==> src/rtl/div_sequencer_if.sv <==
// Divider request/response bundle between the EXE stage and div_sequencer.
// The master drives the instruction and flush; the slave returns stall, done pulse and result.
interface div_sequencer_if #(
  parameter int XLEN = 32
);
  logic            exe_div_valid;
  logic [1:0]      exe_div_op;
  logic [XLEN-1:0] exe_opA;
  logic [XLEN-1:0] exe_opB;
  logic            abort;
  logic            div_running;
  logic            div_done;
  logic [XLEN-1:0] div_result;

  modport master (
    output exe_div_valid, exe_div_op, exe_opA, exe_opB, abort,
    input  div_running, div_done, div_result
  );

  modport slave (
    input  exe_div_valid, exe_div_op, exe_opA, exe_opB, abort,
    output div_running, div_done, div_result
  );
endinterface

==> src/rtl/div_sequencer.sv <==
// Multi-cycle restoring radix-2 divider for DIV/DIVU/REM/REMU: 33-cycle stall, div_done on cycle 33.
// Divide-by-zero and signed overflow finish in one stall cycle; abort kills the operation without a pulse.
module div_sequencer #(
  parameter int XLEN = 32
) (
  input  logic          clk,
  input  logic          nrst,
  div_sequencer_if.slave bus
);
  typedef enum logic [1:0] {IDLE, RUN, DONE} state_t;

  state_t          state, state_nxt;
  logic [5:0]      cnt;
  logic            op_rem, neg_q, neg_r;
  logic [XLEN-1:0] quo_q, rem_q, dvs_q, result_q;

  logic            accept, is_signed, div_zero, ovf, special, last_step;
  logic [XLEN-1:0] abs_a, abs_b, special_res;
  logic [XLEN:0]   rem_shift, diff;
  logic [XLEN-1:0] quo_step, rem_step, quo_fix, rem_fix;

  assign accept    = (state == IDLE) && bus.exe_div_valid && !bus.abort;
  assign is_signed = !bus.exe_div_op[0];
  assign abs_a     = (is_signed && bus.exe_opA[XLEN-1]) ? -bus.exe_opA : bus.exe_opA;
  assign abs_b     = (is_signed && bus.exe_opB[XLEN-1]) ? -bus.exe_opB : bus.exe_opB;
  assign div_zero  = (bus.exe_opB == '0);
  assign ovf       = is_signed && (bus.exe_opA == {1'b1, {(XLEN-1){1'b0}}}) && (bus.exe_opB == '1);
  assign special   = div_zero || ovf;
  // Overflow: quotient equals the dividend (most negative value) and remainder is zero.
  assign special_res = div_zero ? (bus.exe_div_op[1] ? bus.exe_opA : '1)
                                : (bus.exe_div_op[1] ? '0 : bus.exe_opA);

  // One restoring step: shift the next dividend bit into the partial remainder and try to subtract.
  assign rem_shift = {rem_q, quo_q[XLEN-1]};
  assign diff      = rem_shift - {1'b0, dvs_q};
  assign quo_step  = {quo_q[XLEN-2:0], !diff[XLEN]};
  assign rem_step  = diff[XLEN] ? rem_shift[XLEN-1:0] : diff[XLEN-1:0];
  assign quo_fix   = neg_q ? -quo_step : quo_step;
  assign rem_fix   = neg_r ? -rem_step : rem_step;
  assign last_step = (state == RUN) && !bus.abort && (cnt == '0);

  always_ff @(posedge clk or posedge nrst) begin
    if (nrst) state <= IDLE;
    else      state <= state_nxt;
  end

  always_comb begin
    state_nxt = state;
    case (state)
      IDLE:    if (accept) state_nxt = special ? DONE : RUN;
      RUN:     if (bus.abort) state_nxt = IDLE;
               else if (cnt == '0) state_nxt = DONE;
      DONE:    state_nxt = IDLE;
      default: state_nxt = IDLE;
    endcase
  end

  always_comb begin
    bus.div_running = 1'b0;
    bus.div_done    = 1'b0;
    if (!nrst) begin
      bus.div_running = accept || ((state == RUN) && !bus.abort);
      bus.div_done    = (state == DONE) && !bus.abort;
    end
  end

  always_ff @(posedge clk or posedge nrst) begin
    if (nrst) begin
      cnt      <= '0;
      op_rem   <= 1'b0;
      neg_q    <= 1'b0;
      neg_r    <= 1'b0;
      quo_q    <= '0;
      rem_q    <= '0;
      dvs_q    <= '0;
      result_q <= '0;
    end else if (accept) begin
      cnt    <= 6'(XLEN-1);
      op_rem <= bus.exe_div_op[1];
      neg_q  <= is_signed && (bus.exe_opA[XLEN-1] ^ bus.exe_opB[XLEN-1]);
      neg_r  <= is_signed && bus.exe_opA[XLEN-1];
      quo_q  <= abs_a;
      rem_q  <= '0;
      dvs_q  <= abs_b;
      if (special) result_q <= special_res;
    end else if ((state == RUN) && !bus.abort) begin
      cnt   <= cnt - 6'd1;
      quo_q <= quo_step;
      rem_q <= rem_step;
      if (last_step) result_q <= op_rem ? rem_fix : quo_fix;
    end
  end

  assign bus.div_result = result_q;
endmodule

==> src/flat_wrapper.sv <==
// flat-port wrapper written by rule: the top's interface ports become plain ports
module div_sequencer_flat 
#(
  parameter int XLEN = 32
)
  (clk, nrst, bus_exe_div_valid, bus_exe_div_op, bus_exe_opA, bus_exe_opB, bus_abort, bus_div_running, bus_div_done, bus_div_result);
  div_sequencer_if #(.XLEN(XLEN)) bus_i ();
  input  logic clk;
  input  logic nrst;
  input wire logic [$bits(bus_i.exe_div_valid)-1:0] bus_exe_div_valid;
  input wire logic [$bits(bus_i.exe_div_op)-1:0] bus_exe_div_op;
  input wire logic [$bits(bus_i.exe_opA)-1:0] bus_exe_opA;
  input wire logic [$bits(bus_i.exe_opB)-1:0] bus_exe_opB;
  input wire logic [$bits(bus_i.abort)-1:0] bus_abort;
  output wire logic [$bits(bus_i.div_running)-1:0] bus_div_running;
  output wire logic [$bits(bus_i.div_done)-1:0] bus_div_done;
  output wire logic [$bits(bus_i.div_result)-1:0] bus_div_result;
  assign bus_i.exe_div_valid = bus_exe_div_valid;
  assign bus_i.exe_div_op = bus_exe_div_op;
  assign bus_i.exe_opA = bus_exe_opA;
  assign bus_i.exe_opB = bus_exe_opB;
  assign bus_i.abort = bus_abort;
  assign bus_div_running = bus_i.div_running;
  assign bus_div_done = bus_i.div_done;
  assign bus_div_result = bus_i.div_result;
  div_sequencer #(.XLEN(XLEN)) u_core (.clk(clk), .nrst(nrst), .bus(bus_i));
endmodule
==> config.mk <==
export PLATFORM = ihp-sg13g2
export DESIGN_NAME = div_sequencer_flat
export DESIGN_NICKNAME = d
export VERILOG_FILES = /design/src/rtl/div_sequencer_if.sv /design/src/rtl/div_sequencer.sv /design/src/flat_wrapper.sv
export SDC_FILE = /design/constraint.sdc
export NUM_CORES = 1
export LEC_CHECK = 0
export BUFFER_PORTS_ARGS = -buffer_cell sg13g2_buf_2
export CORE_MARGIN = 22
export CORE_UTILIZATION = 31
export DETAILED_ROUTE_END_ITERATION = 12
export GPL_TIMING_DRIVEN = 0
export PLACE_DENSITY_LB_ADDON = 0.08
export SLEW_MARGIN = 20
export SYNTH_ARGS = -nofsm -noshare
export SYNTH_HDL_FRONTEND = slang
export SYNTH_SLANG_ARGS = --single-unit
==> constraint.sdc <==
create_clock -name clk -period 4.1 [get_ports clk]
set_clock_uncertainty 0.2 [all_clocks]
set_input_delay 0.615 -clock clk [delete_from_list [all_inputs] [get_ports clk]]
set_output_delay 0.615 -clock clk [all_outputs]
set_load 0.02 [all_outputs]
==> flow_metrics.tcl, run 1 <==
set metrics [dict create \
    setup_viol 0 \
    utilization_pct 35.6 \
    fmax_ghz 0.253 \
    hpwl_um 63500 \
    avgSynthCellArea_um2 12.7 \
    worstSetupPathType "in -> reg" \
    start_util_pct 31.5 \
    cts_tree "built" \
    clk_latency_ns 0.39 \
    leakage_nw 3120 \
    regArea_um2 6810 \
    worstPathArrival_ns 4.01 \
    outcome "finished, violations left" \
    min_path_cells 1 \
    antenna_found_initial 1 \
    violations "fanout limit" \
    startpoint_type "input pin" \
    synth-seq-area-share_pct 28.9 \
    taps 0 \
    nFillCells 5089 \
    clock_sinks 139 \
    cts-root-buf "buf_8" \
    power_per_cell_area_nw_per_um2 216 \
    maxCapViolCount 0 \
    place_inst 2019 \
    period_needed_ns 3.96 \
    cpMostUsedCell "buf_1" \
    worst_ep_required_time_ns 4.15 \
    firstDrtPassIters 4 \
    r2r_cells 24 \
    final_max_slew_viol_count 0 \
    drt-vias-per-instance 6.42 \
    htreeDepth 5 \
    ant_nets 0 \
    first_iter_violations 631 \
    routed_wl_um 77000 \
    synth_warnings 1 \
    grt_max_degree 17 \
    cpPeakStageDelay_ns 0.21 \
    synth_nets 1923 \
    core_um2 75000 \
    hold_viol_final 0 \
    rows 72 \
    finalNetCount 2159 \
    cpMaxStageDelayCell "or4_1" \
    grt_pass1_wl_um 110000 \
    antenna_cells 0 \
    cts_buffers 49 \
    synthCells 1853 \
    overflow 0 \
    dieArea_um2 102000 \
    finalCritPeriodShare_pct 96.5 \
    multi_input_area_um2 14000 \
    syn2layout_area_growth_pct 13.0 \
    cp_max_fo 8 \
    min_path_type "reg -> reg" \
    clk_pin_slew_ns 0.03 \
    finalNonFillerCells 2098 \
    yosysUniqueCellTypes 37 \
    routabilityCongestion 0.523 \
    fin_tns_setup_ns 0 \
    drc 0 \
    synth_top_cell_area_share_pct 28.9 \
    synth_area_um2 23600 \
    end_kind "register" \
    clock_path_buffers 3 \
    io_pins 104 \
    path_buf_inv 11 \
    crit_cells 25 \
    track_usage_pct 9.75 \
    yosysTopAreaCell "dfrbpq_1" \
    drv_fanout 1 \
    vdd_drop_max_mv 4.40 \
    ys_ff_latch 139 \
    ys.flop_type "dfrbpq_1" \
    dieHeight_um 320 \
    drive_above_1_share_pct 10.8 \
    grt_pass1_vias 14100 \
    die_x_um 320 \
    wire_per_inst_um 36.7 \
    worst_pin_slew_ns 0.516 \
    via_count 13500 \
    relSlewSlack_pct 79.4 \
    synth_area_leaders "dfrbpq_1, o21ai_1, xnor2_1" \
    crit_family "simple AND/OR/NAND/NOR gates" \
    port_buffers 54 \
]
==> cells in the mapped netlist, types with 22 or more instances <==
master / n
o21ai_1: 244
nand2_1: 208
buf_1: 199
dfrbpq_1: 139
nor2_1: 130
a21oi_1: 119
xnor2_1: 108
inv_1: 68
xor2_1: 61
nand3_1: 60
nor3_1: 57
nand2b_1: 51
mux2_1: 48
buf_2: 46
nor2b_1: 37
a221oi_1: 35
nand4_1: 31
a21o_1: 25
and2_1: 25
buf_4: 22
nor4_1: 22
==> cell type report <==
class	instances	share of cell area, %
Clock buffer	49	5.64
Clock inverter	11	0.225
Multi-Input combinational cell	1367	52.5
Timing Repair Buffer	185	5.54
Sequential cell	139	25.5
Inverter	70	1.44
Buffer	277	9.15
==> metal layers <==
| metal | share of wire (%) | global-route usage (%) | routed length (um) |
|---|---|---|---|
| Metal2 | 48 | 21.4 | 36600 |
| Metal5 | 0.64 | 0.187 | 491 |
| Metal4 | 2.1 | 0.0291 | 1600 |
| Metal3 | 50 | 17.7 | 38300 |
==> path summary, 6_finish.rpt <==
path                             startpoint                         to  slack (ns)
setup / recovery             bus_exe_opA[3]  u_core.bus.div_result[31]        0.14
hold / removal              u_core.state[1]            u_core.state[1]        0.09
setup reg to reg           u_core.dvs_q[12]  u_core.bus.div_result[17]        0.30
hold reg to reg             u_core.state[1]            u_core.state[1]        0.09
max in group asynchronous              nrst           u_core.dvs_q[21]        2.42
min in group asynchronous              nrst           u_core.rem_q[25]        0.62
==> cell usage in the layout, fill, tap and decap left out, types with 7 or more instances in the layout <==
cell      netlist  final
buf_1         199    312
o21ai_1       244    244
nand2_1       208    208
dfrbpq_1      139    139
nor2_1        130    130
a21oi_1       119    119
buf_2          46    117
xnor2_1       108    108
inv_1          68     79
xor2_1         61     61
nand3_1        60     60
nor3_1         57     57
nand2b_1       51     51
mux2_1         48     48
buf_8           9     42
nor2b_1        37     36
a221oi_1       35     35
nand4_1        31     31
a21o_1         25     25
and2_1         25     25
buf_4          22     23
nor4_1         22     20
buf_16          1     17
or2_1          14     14
a22oi_1        14     14
or4_1          14     14
or3_1          13     13
nand3b_1       12     12
nor4_2          8     10
and3_1         10     10
and4_1          7      7
==> cell families (layout without fill, tap and decap cells) <==
logic type	Yosys count	after routing	synth area share, %
compound gates	441	441	18.3
xor+xnor	169	169	10.4
buf+inv	347	592	12.0
flops	139	139	28.9
mux	48	48	3.69
simple gates	709	709	26.7
==> sequential cells by signal, indices dropped and copies added, names as in the netlist <==
name                   flops
u_core.bus.div_result     32
u_core.state               2
u_core.cnt                 6
u_core.rem_q              32
u_core.neg_r               1
u_core.op_rem              1
u_core.quo_q              32
u_core.dvs_q              32
u_core.neg_q               1
==> metrics by stage <==
step / worst slack [ns] / hold slack [ns] / cell area, um2 / power (mW)
6_report: 0.143 / 0.0902 / 26700 / 5.76
5_1_grt: -0.00376 / 0.0992 / 26700 / 6.03
4_1_cts: 0.000463 / 0.0866 / 26500 / 5.74
3_5_place_dp: -0.617 / 0.0758 / 24900 / 3.98
3_3_place_gp: -0.804 / 0.0676 / 24100 / 3.93
2_1_floorplan: 0.705 / 0.0517 / 23600 / 3.47
==> report_power, final <==
group,internal [mW],switching [mW]
Clock,1.17,0.585
Combinational,0.713,1.08
Sequential,2.15,0.0690
Total,4.03,1.73
==> timing repair <==
item,CTS,global route
hold buffers,0,0
setup buffers,3,16
gates resized for setup,4,10
cloned,0,0
pin swaps,2,7
setup endpoints to repair,25,28
Power figures use the tool's default switching activity.
==> run 2: changes to the inputs <==
- CORE_ASPECT_RATIO: unset -> 0.5
==> run 2 against run 1 <==
Effect of this change:
- the flow still finishes with violations (fanout limit)
- sequential power is essentially flat
- via count is 0.35% lower
- setup slack improved by 0.047 ns
- largest power group is now clock
- sequential share of layout area decreased by 0.75 points
- total power up 12%
- first-iteration DRC count grew 20%
- utilization is 1.0 points higher
- clock-buffer cell count did not move
==> flow_metrics.tcl, run 2 (synthesis results as in run 1) <==
set metrics [dict create \
    cts_tree "built" \
    route.metal4.wl_um 1930 \
    final_cell_area_um2 27500 \
    cts-root-buf "buf_16" \
    worst_pin_slew_ns 0.405 \
    clk_latency_ns 0.30 \
    drc 0 \
    power.internal_mw 4.61 \
    wl_metal2_um 38100 \
    vdd_drop_max_mv 14.7 \
    final_max_slew_viol_count 0 \
    multi_input_area_um2 14000 \
    seq_power_share_pct 34.3 \
    die_x_um 434 \
    cpMostUsedCell "buf_2" \
    outcome "finished, violations left" \
    dr.max_layer_used "Metal5" \
    path_buf_inv 12 \
    hold_viol_final 0 \
    clk_pin_slew_ns 0.02 \
    finalCritPeriodShare_pct 95.4 \
    firstDrtPassIters 4 \
    antenna_cells 0 \
    port_buffers 54 \
    utilization_pct 36.6 \
    grt_setup_unrepaired "true" \
    power_per_cell_area_nw_per_um2 235 \
    worstPathArrival_ns 3.88 \
    setup_viol 0 \
    finalNetCount 2153 \
    drt-vias-per-instance 6.41 \
    cts_buffers 49 \
    cpMaxStageDelayCell "and4_1" \
    leakage_nw 3100 \
    fmax_ghz 0.256 \
    io_pins 104 \
    routabilityCongestion 0.475 \
    end_kind "register" \
    worst_ep_required_time_ns 4.07 \
    min_path_type "reg -> reg" \
    dieHeight_um 239 \
    track_usage_pct 9.66 \
    crit_family "buffers and inverters" \
    fin_hold_ws_ns 0.0814 \
    clock_sinks 139 \
    core_um2 75100 \
    grt_pass1_wl_um 111000 \
    relSlewSlack_pct 83.8 \
    startpoint_type "input pin" \
    clock_path_buffers 3 \
    nFillCells 5030 \
    taps 0 \
    start_util_pct 31.4 \
    p_clk_share_pct 37.2 \
    via_count 13400 \
    cpPeakStageDelay_ns 0.22 \
    routed_wl_um 78300 \
    grt_pass1_vias 13900 \
    syn2layout_area_growth_pct 16.4 \
    dieArea_um2 104000 \
    final_cell_mix "buf_1, o21ai_1, nand2_1" \
    regArea_um2 6810 \
    drv_fanout 1 \
    pwr-share-comb_pct 28.5 \
    ant_nets 0 \
    drive_above_1_share_pct 11.2 \
    violations "fanout limit" \
    rows 51 \
    p_switching_mw 1.84 \
    metal3_wirelength_um 38300 \
    pre_cts_ws_ns -0.823 \
    antenna_found_initial 0 \
    switching_share_pct 28.5 \
    grt_max_degree 17 \
    first_iter_violations 759 \
    htreeDepth 5 \
    final_common_cell "buf_1" \
    setup_ws_ns 0.190 \
    worstSetupPathType "in -> reg" \
    period_needed_ns 3.91 \
    dpl-instance-area_um2 24900 \
    hold_buffers 0 \
    hpwl_um 64100 \
    overflow 0 \
    maxCapViolCount 0 \
    cp_max_fo 8 \
    power_mw 6.46 \
    wire_per_inst_um 37.4 \
]
[run 2: cell types whose count changed in the layout (fill, tap and decap cells not counted), sizes merged]
cell / before / now
buf: 511 / 505
[run 2: area by class of cell]
cell class | instances | area share (%)
sequential | 139 | 24.8
inverter | 70 | 1.41
clock buffer | 49 | 8.09
multi-input combinational | 1367 | 51.1
clock inverter | 11 | 0.218
buffer | 276 | 8.93
timing repair buffer | 180 | 5.44
[run 2: per-layer routing]
| metal | track usage, % | vias up |
|---|---|---|
| Metal5 | 0 | - |
| Metal4 | 0.125 | 4 |
| Metal3 | 17.4 | 272 |
| Metal2 | 21.5 | 6377 |
| Metal1 | - | 6765 |
[run 2: power by group through the flow]
stage	clock network (mW)	registers (mW)	logic, mW
4_1_cts	2.42	2.21	1.80
3_5_place_dp	0	2.23	1.78
6_report	2.40	2.21	1.84
3_3_place_gp	0	2.25	1.73
5_1_grt	2.49	2.23	2.02
2_1_floorplan	0	2.23	1.25
[run 2: worst register-to-register path: cells and delay by family (launching register included)]
family | cells | stage delay [ns]
flip-flops | 1 | 0.18
XOR/XNOR | 2 | 0.33
AND/OR/NAND/NOR | 3 | 0.42
AO/OA/AOI/OAI | 7 | 0.77
buffers and inverters | 15 | 1.84
[run 2: repair_timing]
item                       4_1_cts  5_1_grt
setup endpoints to repair       32       31
setup buffers                    8        8
resized for setup               11       21
pin swaps                        5       10
hold endpoints to repair         0        0
[run 2: metrics by stage]
step / TNS (ns) / std cells
4_1_cts: 0 / 2085
3_3_place_gp: -99.08 / 1907
2_1_floorplan: 0 / 1853
3_5_place_dp: -14.83 / 2017
6_report: 0 / 2092
5_1_grt: -0.225 / 2092
[run 2: worst paths after layout]
kind / startpoint / to / slack (ns) / cells past startpoint
max in group asynchronous: nrst / u_core.rem_q[10] / 2.42 / 5
max: bus_exe_opB[2] / u_core.bus.div_result[24] / 0.19 / 25
min reg2reg: u_core.state[1] / u_core.state[1] / 0.08 / 1
min in group asynchronous: nrst / u_core.bus.div_result[4] / 0.57 / 3
max reg2reg: u_core.quo_q[31] / u_core.bus.div_result[18] / 0.24 / 27
min: u_core.state[1] / u_core.state[1] / 0.08 / 1
==> run 3: changes to the inputs <==
- PLACE_DENSITY_LB_ADDON: 0.08 -> unset
==> run 3 against run 2 <==
Effect of this change:
- the flow still finishes with violations (fanout limit)
- global-route usage shrank 1.2 points
- maximum frequency shrank 0.34%
- register-to-register slack lost 0.03 ns
- die area is the same
- non-clock buffer count grew 1
- final cell count is essentially flat
- total power shrank 1.2%
- clock power is essentially flat
- critical path depth shrank 1
- setup slack lost 0.013 ns
- critical path type unchanged
- critical endpoint unchanged
- largest cell class unchanged
==> flow_metrics.tcl, run 3 (synthesis results as in run 1) <==
set metrics [dict create \
    outcome "finished, violations left" \
    violations "fanout limit" \
    r2r_end "u_core.bus.div_result[29]" \
    fmax_ghz 0.255 \
    syn2layout_area_growth_pct 16.1 \
    hold_path.startpoint "u_core.state[1]" \
    finalCritPeriodShare_pct 95.7 \
    finalNonFillerCells 2093 \
    drt-vias-per-instance 6.80 \
    place_inst 2018 \
    fin_hold_ws_ns 0.0772 \
    port_buffers 54 \
    vdd_drop_max_mv 16.0 \
    end_kind "register" \
    track_usage_pct 8.47 \
    ant_nets 0 \
    worstPathArrival_ns 3.88 \
    routabilityCongestion 0.488 \
    taps 0 \
    hold_viol_final 0 \
    r2r-start "u_core.dvs_q[12]" \
    clk_latency_ns 0.29 \
    final_cell_area_um2 27400 \
    drive_above_1_share_pct 10.8 \
    core_um2 75100 \
    dpl-instance-area_um2 24900 \
    cts_tree "built" \
    via_count 14200 \
    period_needed_ns 3.92 \
    maxCapViolCount 0 \
    first_iter_violations 1074 \
    rows 51 \
    grt_pass1_wl_um 101000 \
    final_max_slew_viol_count 0 \
    drv_fanout 1 \
    power_mw 6.38 \
    cp_max_fo 8 \
    firstDrtPassIters 5 \
    worst_ep_required_time_ns 4.05 \
    grt_max_degree 17 \
    cts_buffers 49 \
    startpoint_type "input pin" \
    min_path_cells 1 \
    hpwl_um 56600 \
    clock_path_buffers 3 \
    worstHoldEndpoint "u_core.state[1]" \
    dieHeight_um 239 \
    setup_viol 0 \
    finalNetCount 2154 \
    start_util_pct 31.4 \
    grt_pass1_vias 13300 \
    drc 0 \
    worst_pin_slew_ns 0.378 \
    dieArea_um2 104000 \
    relSlewSlack_pct 84.9 \
    cts-root-buf "buf_16" \
    antenna_found_initial 0 \
    antenna_cells 0 \
    die_x_um 434 \
    overflow 0 \
    worstSetupPathType "in -> reg" \
    io_pins 104 \
    final_cell_mix "buf_1, o21ai_1, nand2_1" \
    leakage_nw 3130 \
    clock_sinks 139 \
    fin_tns_setup_ns 0 \
    power_per_cell_area_nw_per_um2 233 \
    routed_wl_um 69900 \
    regToRegSetupSlack_ns 0.21 \
    r2r_cells 25 \
    final_common_cell "buf_1" \
    wire_per_inst_um 33.4 \
    clk_pin_slew_ns 0.02 \
    htreeDepth 5 \
    min_path_type "reg -> reg" \
]
run 3: metal layers:
| layer | routed length, um | global-route usage, % | part of all wire (%) |
|---|---|---|---|
| Metal3 | 28200 | 12.3 | 40 |
| Metal2 | 34500 | 22.0 | 49 |
| Metal4 | 7040 | 0.659 | 10 |
| Metal5 | 161 | 0 | 0.23 |
run 3: report_power, final:
group          switching (mW)  internal (mW)
Clock                   0.652           1.74
Combinational            1.06          0.710
Sequential             0.0664           2.15
Total                    1.78           4.60
run 3: worst max-delay path by stage:
| stage | cells past startpoint | endpoint | start | slack, ns |
|---|---|---|---|---|
| after floorplan | 1 | u_core.bus.div_result[0] | nrst | 0.70 |
| after global placement | 2 | u_core.bus.div_result[1] | nrst | -0.47 |
| after detailed placement | 23 | u_core.bus.div_result[24] | bus_exe_opB[0] | -0.44 |
| after CTS | 24 | u_core.bus.div_result[24] | bus_exe_opB[3] | 0.04 |
| after global routing | 24 | u_core.bus.div_result[24] | bus_exe_opB[3] | -0.01 |
| final | 24 | u_core.bus.div_result[24] | bus_exe_opB[3] | 0.18 |
run 3: timing repair:
item / in CTS / in global routing
endpoints found under the setup margin: 18 / 28
setup buffers: 7 / 8
hold buffers: 0 / 0
cloned: 0 / 0
resized for setup: 2 / 16
pin swaps: 5 / 8
run 3: through the flow:
step	utilization, %	setup slack (ns)
3_5_place_dp	33.1	-0.443
3_3_place_gp	32.1	-0.474
4_1_cts	36.2	0.0430
6_report	36.4	0.177
5_1_grt	36.4	-0.00998
2_1_floorplan	-	0.705
run 3: worst max-delay path: stages:
cell and delay (ns):
buf_2 0.08, nor4_2 0.13, buf_2 0.13, and4_1 0.17
buf_2 0.12, nand4_1 0.15, nor4_2 0.23, nand4_1 0.24
nor4_2 0.20, nand3_1 0.12, buf_1 0.11, nor2b_1 0.13
buf_2 0.14, buf_2 0.14, a21oi_1 0.06, buf_4 0.11
buf_2 0.13, nor2_1 0.08, nor2_1 0.05, buf_1 0.15
buf_2 0.12, buf_2 0.14, a221oi_1 0.20, nand3_1 0.12
run 3: area by class of cell:
cell class	count	area (um2)
fillers	4892	47800
multi-input cells	1367	14000
flip-flops and latches	139	6810
plain buffers	277	2440
clock buffers	49	2220
repair buffers	180	1440
inverters	70	385
clock inverters	11	59.9
